===== src/rtl/dabble_bcd_encoder.sv =====
// Sequential shift-and-add-3 binary-to-BCD converter, one input bit per clock.
// Results and overflow stay stable between conversions; done pulses on each completion.
module dabble_bcd_encoder #(
  parameter int WIDTH  = 8,
  parameter int DIGITS = 3
) (
  input  logic                  clk,
  input  logic                  rst,
  input  logic                  start,
  input  logic [WIDTH-1:0]      bin,
  output logic                  busy,
  output logic                  done,
  output logic [4*DIGITS-1:0]   bcd,
  output logic                  overflow
);

  localparam int CW = $clog2(WIDTH + 1);
  localparam int AW = 4 * DIGITS;
  localparam logic [CW-1:0] LAST = CW'(WIDTH - 1);

  localparam logic [0:0] S_IDLE  = 1'b0;
  localparam logic [0:0] S_SHIFT = 1'b1;

  logic [0:0]       state_q, state_d;
  logic [WIDTH-1:0] src_q, src_d;
  logic [AW-1:0]    acc_q, acc_d;
  logic [CW-1:0]    cnt_q, cnt_d;
  logic             sticky_q, sticky_d;
  logic [AW-1:0]    bcd_q, bcd_d;
  logic             ovf_q, ovf_d;
  logic             done_q, done_d;

  logic [AW-1:0]    adj;
  logic [AW-1:0]    acc_sh;
  logic             out_bit;

  always_comb begin
    // Digits are corrected independently; no carry crosses a digit boundary.
    adj = acc_q;
    for (int i = 0; i < DIGITS; i++) begin
      if (acc_q[4*i +: 4] >= 4'd5) begin
        adj[4*i +: 4] = acc_q[4*i +: 4] + 4'd3;
      end
    end
    acc_sh  = {adj[AW-2:0], src_q[WIDTH-1]};
    out_bit = adj[AW-1];

    state_d  = state_q;
    src_d    = src_q;
    acc_d    = acc_q;
    cnt_d    = cnt_q;
    sticky_d = sticky_q;
    bcd_d    = bcd_q;
    ovf_d    = ovf_q;
    done_d   = 1'b0;

    case (state_q)
      S_IDLE: begin
        if (start) begin
          src_d    = bin;
          acc_d    = '0;
          sticky_d = 1'b0;
          cnt_d    = '0;
          state_d  = S_SHIFT;
        end
      end
      default: begin
        src_d    = src_q << 1;
        acc_d    = acc_sh;
        sticky_d = sticky_q | out_bit;
        cnt_d    = cnt_q + 1'b1;
        if (cnt_q == LAST) begin
          bcd_d   = acc_sh;
          ovf_d   = sticky_q | out_bit;
          done_d  = 1'b1;
          state_d = S_IDLE;
        end
      end
    endcase
  end

  always_ff @(posedge clk or posedge rst) begin
    if (rst) begin
      state_q  <= S_IDLE;
      src_q    <= '0;
      acc_q    <= '0;
      cnt_q    <= '0;
      sticky_q <= 1'b0;
      bcd_q    <= '0;
      ovf_q    <= 1'b0;
      done_q   <= 1'b0;
    end else begin
      state_q  <= state_d;
      src_q    <= src_d;
      acc_q    <= acc_d;
      cnt_q    <= cnt_d;
      sticky_q <= sticky_d;
      bcd_q    <= bcd_d;
      ovf_q    <= ovf_d;
      done_q   <= done_d;
    end
  end

  assign busy     = (state_q == S_SHIFT);
  assign done     = done_q;
  assign bcd      = bcd_q;
  assign overflow = ovf_q;

endmodule


===== config.mk =====
export PLATFORM = ihp-sg13g2
export DESIGN_NAME = dabble_bcd_encoder
export DESIGN_NICKNAME = d
export VERILOG_FILES = /design/src/rtl/dabble_bcd_encoder.sv
export SDC_FILE = /design/constraint.sdc
export NUM_CORES = 1
export LEC_CHECK = 0
export BUFFER_PORTS_ARGS = -buffer_cell sg13g2_buf_2
export CORE_UTILIZATION = 30
export DETAILED_ROUTE_END_ITERATION = 16
export PLACE_DENSITY_LB_ADDON = 0.08
export SYNTH_ARGS = -nofsm -noshare
export SYNTH_HDL_FRONTEND = slang
export SYNTH_SLANG_ARGS = --single-unit

===== constraint.sdc =====
create_clock -name clk -period 1.5 [get_ports clk]
set_clock_uncertainty 0.1 [all_clocks]
set_input_delay 0.3 -clock clk [delete_from_list [all_inputs] [get_ports clk]]
set_output_delay 0.3 -clock clk [all_outputs]
set_load 0.1 [all_outputs]

===== ihp-sg13g2_excerpts/config.mk =====
# Excerpt of ihp-sg13g2/config.mk
# The design's config.mk overrides what is set with ?=.
export DONT_USE_CELLS += \
sg13g2_lgcp_1 \
sg13g2_sighold \
sg13g2_slgcp_1 \
sg13g2_dfrbp_2
export MIN_ROUTING_LAYER    ?= Metal2
export MAX_ROUTING_LAYER    ?= Metal5

===== ihp-sg13g2_excerpts/tech.lef =====
# Excerpt of ihp-sg13g2/lef/sg13g2_tech.lef
LAYER Metal1
  TYPE ROUTING ;
  DIRECTION HORIZONTAL ;
  PITCH 0.42 ;
  WIDTH 0.16 ;
END Metal1
LAYER Metal2
  TYPE ROUTING ;
  DIRECTION VERTICAL ;
  PITCH 0.48 ;
  WIDTH 0.20 ;
END Metal2
LAYER Metal3
  TYPE ROUTING ;
  DIRECTION HORIZONTAL ;
  PITCH 0.42 ;
  WIDTH 0.20 ;
END Metal3
LAYER Metal4
  TYPE ROUTING ;
  DIRECTION VERTICAL ;
  PITCH 0.48 ;
  WIDTH 0.20 ;
END Metal4
LAYER Metal5
  TYPE ROUTING ;
  DIRECTION HORIZONTAL ;
  PITCH 0.42 ;
  WIDTH 0.20 ;
END Metal5
# Excerpt of ihp-sg13g2/lef/sg13g2_stdcell.lef
SITE CoreSite
  CLASS CORE ;
  SIZE 0.48 BY 3.78 ;
END CoreSite

===== ihp-sg13g2_excerpts/setRC.tcl =====
# Excerpt of ihp-sg13g2/setRC.tcl
# kohm/um and pF/um, for estimates until the routed wires are extracted.
set_layer_rc -layer Metal2 -resistance 2.53519E-03 -capacitance 1.69121E-04
set_layer_rc -layer Metal3 -resistance 1.54329E-03 -capacitance 1.82832E-04
set_layer_rc -layer Metal4 -resistance 6.31424E-04 -capacitance 1.66454E-04
set_layer_rc -layer Metal5 -resistance 6.84051E-04 -capacitance 8.57431E-05
set_wire_rc -signal -resistance 2.07259E-03 -capacitance 1.73072E-04
set_wire_rc -clock -resistance 2.48603E-03 -capacitance 1.44812E-04

===== ihp-sg13g2_excerpts/cells.lib =====
/* Parts of the Liberty data used for synthesis and timing (excerpt, values as in the source). It
   holds, for a selection of cell families, the type with the most total area after synthesis of the
   first run. Some cells of the worst setup path after layout of the first run are included. Some of
   that path's arcs have their delay table, with only the index points near the path's slews and
   loads. Everything else is left out. */
/* ihp-sg13g2/lib/sg13g2_stdcell_typ_1p20V_25C.lib */
library (sg13g2_stdcell_typ_1p20V_25C) {
  delay_model : table_lookup;
  capacitive_load_unit (1,pf);
  leakage_power_unit : "1pW";
  time_unit : "1ns";
  voltage_unit : "1V";
  nom_temperature : 25;
  nom_voltage : 1.2;
  operating_conditions (sg13g2_stdcell_typ_1p20V_25C) {
    process : 1;
    temperature : 25;
    voltage : 1.2;
  }
  lu_table_template (TIMING_DELAY_7x7ds1) {
    variable_1 : input_net_transition;
    variable_2 : total_output_net_capacitance;
  }
  cell (sg13g2_a21oi_1) {
    area : 9.072;
    cell_leakage_power : 114.477;
    pin (Y) {
      direction : "output";
      function : "!((A1*A2)+B1)";
    }
    pin (A1) {
      direction : "input";
      capacitance : 0.00301392;
    }
    pin (A2) {
      direction : "input";
      capacitance : 0.00304949;
    }
    pin (B1) {
      direction : "input";
      capacitance : 0.00287829;
    }
  }
  cell (sg13g2_buf_1) {
    area : 7.2576;
    pin (X) {
      direction : "output";
      function : "A";
      timing () {
        related_pin : "A";
        timing_sense : positive_unate;
        timing_type : combinational;
        cell_rise (TIMING_DELAY_7x7ds1) {
          index_1 ("0.0966, 0.174, 0.3294");
          index_2 ("0.0234, 0.039, 0.0648");
          values ( \
            "0.149228, 0.192875, 0.26469", \
            "0.170779, 0.214343, 0.286279", \
            "0.202704, 0.246186, 0.317797" \
          );
        }
      }
    }
    pin (A) {
      direction : "input";
      capacitance : 0.00226339;
    }
  }
  cell (sg13g2_buf_2) {
    area : 9.072;
    pin (X) {
      direction : "output";
      function : "A";
      timing () {
        related_pin : "A";
        timing_sense : positive_unate;
        timing_type : combinational;
        cell_rise (TIMING_DELAY_7x7ds1) {
          index_1 ("0.0966, 0.174");
          index_2 ("0.078, 0.1296");
          values ( \
            "0.20844, 0.280341", \
            "0.234213, 0.306203" \
          );
        }
      }
    }
    pin (A) {
      direction : "input";
      capacitance : 0.00261926;
    }
  }
  cell (sg13g2_dfrbpq_1) {
    area : 48.9888;
    cell_leakage_power : 510.516;
    pin (Q) {
      direction : "output";
      function : "IQ";
      timing () {
        related_pin : "CLK";
        timing_sense : non_unate;
        timing_type : rising_edge;
        cell_rise (TIMING_DELAY_7x7ds1) {
          index_1 ("0.0186, 0.0966");
          index_2 ("0.001, 0.0234, 0.039");
          values ( \
            "0.156312, 0.221556, 0.264872", \
            "0.193883, 0.259702, 0.303134" \
          );
        }
      }
    }
    pin (CLK) {
      direction : "input";
      capacitance : 0.00276968;
    }
    pin (D) {
      direction : "input";
      capacitance : 0.00141962;
    }
    pin (RESET_B) {
      direction : "input";
      capacitance : 0.00508666;
    }
    ff (IQ,IQN) {
      clear : "RESET_B'";
      clocked_on : "CLK";
      next_state : "D";
    }
  }
  cell (sg13g2_mux2_1) {
    area : 18.144;
    cell_leakage_power : 246.339;
    pin (X) {
      direction : "output";
      function : "(!S*A0)+(S*A1)";
    }
    pin (A0) {
      direction : "input";
      capacitance : 0.00278055;
    }
    pin (A1) {
      direction : "input";
      capacitance : 0.00288461;
    }
    pin (S) {
      direction : "input";
      capacitance : 0.00505031;
    }
  }
  cell (sg13g2_nand2_1) {
    area : 7.2576;
    cell_leakage_power : 81.2456;
    pin (Y) {
      direction : "output";
      function : "!(A*B)";
    }
    pin (A) {
      direction : "input";
      capacitance : 0.00288593;
    }
    pin (B) {
      direction : "input";
      capacitance : 0.00297812;
    }
  }
  cell (sg13g2_o21ai_1) {
    area : 9.072;
    cell_leakage_power : 126.64;
    pin (Y) {
      direction : "output";
      function : "!((A1+A2)*B1)";
    }
    pin (A1) {
      direction : "input";
      capacitance : 0.00337155;
    }
    pin (A2) {
      direction : "input";
      capacitance : 0.0033406;
    }
    pin (B1) {
      direction : "input";
      capacitance : 0.00320963;
    }
  }
}

## Cells and area after synthesis of the first run, for the excerpt's cell types

Instances and area:

| cell type | number | area (um^2) |
|---|---|---|
| dfrbpq_1 | 40 | 1959.6 |
| mux2_1 | 12 | 217.7 |
| o21ai_1 | 24 | 217.7 |
| a21oi_1 | 22 | 199.6 |
| nand2_1 | 27 | 196.0 |
| buf_1 | 5 | 36.3 |
| buf_2 | 2 | 18.1 |
| types not in the excerpt (17) | 64 | 634.9 |
| total | 196 | 3479.9 |

## Slew, load and delay along the final worst setup path of the first run

Extracted parasitics: loads include the wires, and delays are computed at the effective capacitance, not at the whole load.

- Path kind: flip-flop to output port
- Launch clock arrival: 0.2255 ns

Arcs:

| cell type | pins | edges | input wire delay (ns) | slew at the input (ns) | fanout | output load (pF) | arc delay (ns) |
|---|---|---|---|---|---|---|---|
| dfrbpq_1 | CLK to Q | rise to rise | 0.0000 | 0.0422 | 8 | 0.0338 | 0.2618 |
| buf_1 | A to X | rise to rise | 0.0005 | 0.1426 | 6 | 0.0279 | 0.1742 |
| buf_2 | A to X | rise to rise | 0.0007 | 0.1201 | 1 | 0.1034 | 0.2506 |

- Data arrival time: 0.9150 ns
- Data required time: 1.1000 ns
- Path slack: 0.1850 ns

==> impl_metrics.csv, run 1 <==
group,metric,value,unit
status,status,"completed",
yosys,syn_inst,196,
routing,firstDrtPassIters,4,
yosys,ys_seq_area_frac,0.563,
clocking,clkSlewWorstSetupHoldPaths,0.04,ns
setup_path,cp-end-kind,"output pin",
global_routing,grt_pass1_wl,9.76,mm
global_routing,antenna_found_initial,0,
timing,fin_setup_tns,0,ns
yosys,synth_seq_cells,40,
setup_path,r2r-end,"bcd[9]",
setup_path,worstPathArrival,0.91,ns
timing,period_share,0.877,
timing,timing.final.ws_setup,0.185,ns
floorplanning,fp.dieH,143,um
setup_path,slowest_stage,"dfrbpq_1",
setup_path,r2r-start,"busy",
power,power.density,1140,nW/um^2
placed_design,hpwl,4.52,mm
floorplanning,tapCellCount,0,
routing,wl,5.98,mm
yosys,yosysWarningCount,1,
setup_path,rrSetupSlack,0.32,ns
routing,vias,1472,
placed_design,globalplace.congestion,0.482,
layout,fin_nets,253,
timing,setup_viol,0,
clocking,clkLatencyLatePin,0.23,ns
routing,viasPerCell,6.13,
setup_path,cp_cell_sequence,"buf_1 -> buf_2",
clocking,cts_tree,"done",
yosys,yosysTopAreaCell,"dfrbpq_1",
timing,hold_viol,0,
yosys,synthTopCellsByArea,"dfrbpq_1, mux2_1, o21ai_1",
clocking,cts_setup_buffers,0,
job,max-cap-violations,0,
setup_path,cp.required,1.10,ns
placed_design,io_buffers,25,
timing,maxSlewHeadroom,0.871,
layout,stdcell_area,3890,um^2
layout,syn2layout_area_growth,11.7,%
timing,rsz0062_at_grt,"no",
global_routing,grt_usage,0.0437,
timing,fmax,0.760,GHz
layout,antenna_cells,0,
yosys,syn-num-nets,207,
floorplanning,die_area,20400,um^2
timing,drv_fanout,0,
floorplanning,core_area,11300,um^2
yosys,synth_top_area_share,0.563,
clocking,postCtsResizedCells,0,
global_routing,grt_max_degree,9,
setup_path,crit_start,"busy",
floorplanning,rows,28,
power,p_total,4450,uW
placed_design,placed_area,3760,um^2
yosys,syn_avg_cell_area,17.8,um^2
clocking,cts_hold_buf,0,
power,peakVddDrop,8.93,mV
routing,routedWlPerCell,24.9,um
yosys,yosys_most_used_dff,"dfrbpq_1",
timing,slew_viol_final,0,
setup_path,rr_worst_depth,6,
routing,drtIter0Drc,92,
setup_path,critPathLaunchType,"flip-flop",
clocking,h-tree-depth,3,
yosys,netlist_area,3480,um^2
yosys,synth_cell_type_count,24,
layout,drive_gt1_frac,0.179,
clocking,numCtsBuffers,9,
setup_path,cpPeakStageDelay,0.26,ns
floorplanning,start_util,0.307,
routing,route.detailed.drc,0,
setup_path,crit_end,"busy",
timing,worst_pin_slew,0.323,ns
timing,finalCriticalPeriod,1.31,ns
min_path,hold_class,"in -> reg",
global_routing,grt_overflow,0,
clocking,clk_path_buf_depth,2,
setup_path,path_class,"reg -> out",
placed_design,dpl_worst_slack,0.330,ns
yosys,yosysMostFrequentCell,"dfrbpq_1",
global_routing,grt_pass1_vias,1567,
power,leakage,0.477,uW
routing,drt.antenna.violating_nets,0,
setup_path,cp_max_fo,8,
timing,hold_slack,0.143,ns
clocking,cts-root-buf,"buf_4",
floorplanning,die_w,143,um
floorplanning,io_pins,26,
layout,fillerInstances,758,
yosys,synth_common_cells,"dfrbpq_1, nand2_1, o21ai_1",
clocking,clkSinkCount,40,
[registers in the layout, summed over array words and instances, names as in the netlist]
name / flops
acc_q: 12
bcd: 12
busy: 1
cnt_q: 4
done: 1
overflow: 1
src_q: 8
sticky_q: 1
[critical path: cells and delay by family (launching register included)]
family | cells | cell delay, ns
buffers and inverters | 2 | 0.42
flip-flops | 1 | 0.26
[where the power goes]
part | switching (uW) | internal (uW) | total (uW)
sequential | 240 | 2070 | 2310
clock | 233 | 220 | 453
combinational | 1130 | 548 | 1680
total | 1610 | 2840 | 4450
[area by class of cell]
cell class | count | area, um^2 | area share
inverters | 8 | 45.4 | 0.0117
repair buffers | 44 | 379 | 0.0975
clock buffers | 9 | 131 | 0.0336
flip-flops and latches | 40 | 1960 | 0.504
multi-input cells | 139 | 1370 | 0.353
[cell usage in the layout (no fill, tap or decap), types with 4 or more instances in the layout]
master / netlist / routed
mux2_1: 12 / 12
and2_1: 7 / 7
nor2_1: 16 / 16
inv_1: 7 / 7
buf_1: 5 / 14
buf_2: 2 / 29
nand2_1: 27 / 27
buf_4: 0 / 10
nor2b_1: 4 / 4
nand3_1: 4 / 4
o21ai_1: 24 / 24
a22oi_1: 4 / 4
xnor2_1: 4 / 4
dfrbpq_1: 40 / 40
a21oi_1: 22 / 22
[per-layer routing]
| layer | vias up | track usage | wire length, um |
|---|---|---|---|
| Metal5 | - | 0 | 0 |
| Metal4 | 0 | 0 | 42 |
| Metal3 | 13 | 0.0670 | 2560 |
| Metal2 | 675 | 0.113 | 3370 |
| Metal1 | 784 | - | - |
[how the worst min path moves through the flow]
stage / end / slack (ns) / cells past startpoint / startpoint
detailed placement: src_q[6] / 0.17 / 2 / src_q[5]
finish: src_q[0] / 0.14 / 3 / bin[0]
CTS: src_q[0] / 0.13 / 3 / bin[0]
floorplan: sticky_q / 0.16 / 2 / sticky_q
global placement: src_q[6] / 0.17 / 2 / src_q[5]
global route: src_q[0] / 0.13 / 3 / bin[0]
[kinds of logic after synthesis]
group | synth area share
flops | 0.563
mux | 0.0740
compound gates | 0.140
simple gates | 0.160
xor+xnor | 0.0209
buf+inv | 0.0422
[stage by stage]
stage	cells	util
global placement	231	0.332
detailed placement	231	0.332
CTS	240	0.343
finish	240	0.343
global route	240	0.343
floorplan	196	-
No activity file was read; power rests on OpenSTA's default activity.
==> inputs of run 2 (changes only) <==
Settings changed: GPL_TIMING_DRIVEN set to 0.
==> impl_metrics.csv, run 2 (same netlist as run 1, synthesis figures left out) <==
group,metric,value,unit
timing,maxSlewHeadroom,0.862,
power,internal_power,2870,uW
layout,seq_area,1960,um^2
status,status,"completed",
layout,antenna_cells,0,
layout,fin_nets,258,
layout,fillerInstances,766,
clocking,numCtsBuffers,9,
layout,final_common_cell,"dfrbpq_1",
setup_path,worstPathArrival,1.33,ns
global_routing,grt_pass1_wl,10.0,mm
placed_design,globalplace.congestion,0.484,
global_routing,grt_max_degree,9,
setup_path,cp_max_fo,8,
floorplanning,io_pins,26,
job,max-cap-violations,0,
timing,finalCriticalPeriod,1.33,ns
timing,worst_pin_slew,0.345,ns
timing,setup_viol,0,
placed_design,io_buffers,24,
power,combPwrFrac,0.385,
timing,hold_slack,0.142,ns
power,clkPwrFrac,0.102,
placed_design,placed_area,3810,um^2
layout,syn2layout_area_growth,13.4,%
clocking,clk_path_buf_depth,2,
clocking,clkLatencyLatePin,0.23,ns
min_path,hold_class,"in -> reg",
clocking,cts_tree,"done",
timing,drv_fanout,0,
global_routing,grt_pass1_vias,1538,
clocking,clkSlewWorstSetupHoldPaths,0.04,ns
setup_path,rr_worst_depth,6,
placed_design,hpwl,4.62,mm
layout,final_cells,245,
routing,firstDrtPassIters,4,
routing,viasPerCell,5.96,
setup_path,r2r-end,"overflow",
floorplanning,die_area,20400,um^2
routing,drtIter0Drc,105,
floorplanning,tapCellCount,0,
power,leakage,0.471,uW
power,switching_share,0.361,
clocking,h-tree-depth,3,
floorplanning,die_w,143,um
floorplanning,fp.dieH,143,um
routing,vias,1461,
routing,routedWlPerCell,26.1,um
layout,stdcell_area,3950,um^2
setup_path,rrSetupSlack,0.17,ns
layout,drive_gt1_frac,0.171,
layout,multiInputGateArea,1370,um^2
power,switchingPower,1620,uW
floorplanning,rows,28,
timing,slew_viol_final,0,
timing,period_share,0.885,
setup_path,cp-end-kind,"flip-flop",
setup_path,cp.required,1.50,ns
min_path,hold_depth,3,
clocking,cts_hold_buf,0,
timing,fmax,0.753,GHz
global_routing,grt_usage,0.0463,
setup_path,path_class,"reg -> reg",
power,power.density,1140,nW/um^2
power,power_frac_seq,0.514,
timing,rsz0062_at_grt,"no",
clocking,cts-root-buf,"buf_4",
power,peakVddDrop,5.60,mV
placed_design,dp.cells,236,
clocking,clkSinkCount,40,
setup_path,critPathLaunchType,"flip-flop",
routing,route.detailed.drc,0,
floorplanning,core_area,11300,um^2
routing,wl,6.39,mm
floorplanning,start_util,0.307,
layout,final_cell_mix,"dfrbpq_1, buf_2, nand2_1, o21ai_1, a21oi_1",
global_routing,antenna_found_initial,0,
min_path,hold_start,"bin[0]",
routing,drt.antenna.violating_nets,0,
global_routing,grt_overflow,0,
min_path,holdPathEnd,"src_q[0]",
setup_path,r2r-start,"cnt_q[0]",
timing,hold_viol,0,
-- run 2: critical path, stage by stage, from the launching register on --
cell      delay, ns
dfrbpq_1       0.23
nand3_1        0.15
nor3_2         0.24
buf_8          0.14
buf_1          0.19
o21ai_1        0.10
o21ai_1        0.05
-- run 2: power by group through the flow --
stage                     Sequential [uW]  Combinational, uW  Clock (uW)
final                                2310               1730         456
after detailed placement             2330               1750           0
after floorplan                      2880                777           0
after global placement               2330               1710           0
after global routing                 2350               1880         514
after CTS                            2310               1750         469
-- run 2: area by class of cell --
| class | instances | area share |
|---|---|---|
| clock buffer | 9 | 0.0331 |
| inverter | 8 | 0.0115 |
| timing repair buffer | 40 | 0.0851 |
| sequential | 40 | 0.497 |
| buffer | 9 | 0.0257 |
| multi-input combinational | 139 | 0.348 |
-- run 2: per-layer routing --
metal / global-route usage / vias up / wire [um]
Metal5: 0 / - / 0
Metal4: 0 / 0 / 26
Metal3: 0.0727 / 10 / 2920
Metal2: 0.117 / 655 / 3450
Metal1: - / 796 / -
-- run 2: metrics by stage --
step           TNS (ns)  utilization  power [uW]  setup slack [ns]
2_1_floorplan         0            -        3660             0.141
3_3_place_gp      -8.51        0.326        4040            -0.221
3_5_place_dp          0        0.337        4070            0.0338
4_1_cts               0        0.348        4530            0.0184
5_1_grt               0        0.348        4750            0.0489
6_report              0        0.348        4490             0.172
-- run 2: timing repair --
| action | 4_1_cts | 5_1_grt |
|---|---|---|
| setup buffers | 0 | 0 |
| endpoints found under the setup margin | 0 | 8 |
| resized for setup | 0 | 1 |
-- run 2: worst max-delay path by stage --
| stage | from | endpoint |
|---|---|---|
| 5_1_grt | cnt_q[0] | bcd[3] |
| 4_1_cts | cnt_q[0] | bcd[3] |
| 2_1_floorplan | busy | bcd[0] |
| 6_report | cnt_q[0] | overflow |
| 3_5_place_dp | cnt_q[0] | bcd[3] |
| 3_3_place_gp | rst | bcd[5] |
==> inputs of run 3 (changes only) <==
Settings changed: ABC_CLOCK_PERIOD_IN_PS set to 1500, REMOVE_ABC_BUFFERS set to 1.
==> impl_metrics.csv, run 3 (same netlist as run 1, synthesis figures left out) <==
group,metric,value,unit
setup_path,cp_cell_sequence,"buf_4 -> inv_2 -> buf_2 -> buf_4 -> nor3_2 -> buf_4 -> buf_4 -> mux2_2",
routing,route.detailed.drc,0,
power,power.density,1140,nW/um^2
timing,hold_slack,0.145,ns
placed_design,hpwl,4.75,mm
clocking,numCtsBuffers,9,
clocking,clkSlewWorstSetupHoldPaths,0.04,ns
layout,antenna_cells,0,
power,p_total,4490,uW
layout,final_common_cell,"dfrbpq_1",
setup_path,worstPathArrival,1.41,ns
global_routing,antenna_found_initial,0,
timing,slew_viol_final,0,
timing,period_share,0.932,
setup_path,cp_max_fo,8,
setup_path,crit_path_frequent_cell,"buf_4",
layout,fin_util,0.346,
global_routing,grt_pass1_vias,1534,
setup_path,critPathTopFamily,"buffers and inverters",
clocking,clkSinkCount,40,
global_routing,metal4_usage,0,
clocking,cts_hold_buf,0,
setup_path,cp.required,1.51,ns
power,leakage,0.474,uW
layout,final_cell_mix,"dfrbpq_1, nand2_1, buf_2, o21ai_1, a21oi_1",
timing,hold_viol,0,
layout,final_cells,241,
clocking,h-tree-depth,3,
floorplanning,io_pins,26,
layout,fillerInstances,763,
clocking,cts-root-buf,"buf_4",
routing,routedWlPerCell,26.1,um
timing,timing.final.ws_setup,0.101,ns
setup_path,critPathLaunchType,"flip-flop",
routing,drtIter0Drc,76,
floorplanning,rows,28,
layout,drive_gt1_frac,0.187,
timing,maxSlewHeadroom,0.862,
setup_path,path_class,"reg -> reg",
floorplanning,die_area,20400,um^2
global_routing,grt_usage,0.0463,
timing,drv_fanout,0,
timing,rsz0062_at_grt,"no",
setup_path,slowest_stage,"dfrbpq_2",
floorplanning,start_util,0.307,
global_routing,use_metal2,0.112,
global_routing,grt_overflow,0,
timing,finalCriticalPeriod,1.40,ns
power,peakVddDrop,8.95,mV
routing,wl,6.30,mm
setup_path,path_buf_inv,6,
placed_design,io_buffers,25,
layout,fin_nets,254,
floorplanning,tapCellCount,0,
routing,vias,1453,
setup_path,cp-end-kind,"flip-flop",
timing,fmax,0.715,GHz
status,status,"completed",
floorplanning,core_area,11300,um^2
routing,viasPerCell,6.03,
routing,firstDrtPassIters,4,
global_routing,busiest_layer,"Metal2",
clocking,clkLatencyLatePin,0.23,ns
global_routing,gr-usage-metal3,0.0766,
clocking,clk_path_buf_depth,2,
placed_design,dp.cells,233,
timing,worst_pin_slew,0.346,ns
clocking,cts_setup_buffers,0,
floorplanning,die_w,143,um
placed_design,dpl_worst_slack,-0.437,ns
routing,drt.antenna.violating_nets,0,
layout,syn2layout_area_growth,12.7,%
job,max-cap-violations,0,
global_routing,grt_pass1_wl,10.1,mm
setup_path,cpPeakStageDelay,0.23,ns
min_path,hold_class,"in -> reg",
clocking,cts_tree,"done",
placed_design,globalplace.congestion,0.481,
timing,setup_viol,0,
floorplanning,fp.dieH,143,um
clocking,postCtsResizedCells,10,
global_routing,grt_max_degree,9,
## run 3: changes by cell type in the layout (fill, tap and decap cells not counted), sizes merged
cell	change
buf	-4
## run 3: routing by layer
| layer | routed length [um] | part of all wire | vias to the layer above |
|---|---|---|---|
| Metal3 | 2930 | 0.47 | 8 |
| Metal4 | 16 | 0.0025 | 0 |
| Metal1 | - | - | 789 |
| Metal2 | 3350 | 0.53 | 656 |
| Metal5 | 0 | 0 | - |
## run 3: final timing paths
| path | end | startpoint | slack (ns) | depth (start not counted) |
|---|---|---|---|---|
| min | src_q[0] | bin[0] | 0.15 | 3 |
| max | bcd[8] | busy | 0.10 | 8 |
| min in group asynchronous | bcd[7] | rst | 0.38 | 3 |
| max reg2reg | bcd[8] | busy | 0.10 | 8 |
| max in group asynchronous | acc_q[10] | rst | 0.58 | 4 |
| min reg2reg | src_q[6] | src_q[5] | 0.19 | 2 |
## run 3: per-stage QoR
| step | TNS, ns | area (um^2) |
|---|---|---|
| 6_report | 0 | 3920 |
| 5_1_grt | 0 | 3920 |
| 4_1_cts | 0 | 3910 |
| 3_5_place_dp | -5.45 | 3760 |
| 3_3_place_gp | -16.88 | 3610 |
| 2_1_floorplan | -7.19 | 3380 |
## run 3: final cells by class
| type | count | area (um^2) | share of cell area |
|---|---|---|---|
| Clock buffer | 9 | 131 | 0.0333 |
| Inverter | 8 | 45.4 | 0.0116 |
| Multi-Input combinational cell | 139 | 1370 | 0.350 |
| Sequential cell | 40 | 1960 | 0.500 |
| Timing Repair Buffer | 45 | 410 | 0.105 |
## run 3: worst reg2reg max path: cells and delay by family, from the launching register on
family	cells	stage delay, ns
DFF	1	0.23
and+or+nand+nor	1	0.09
muxes	1	0.18
buffers and inverters	6	0.69
## run 3: power by group
| group | switching [uW] | internal [uW] |
|---|---|---|
| combinational | 1140 | 577 |
| sequential | 237 | 2080 |
| clock | 235 | 220 |
| total | 1610 | 2870 |
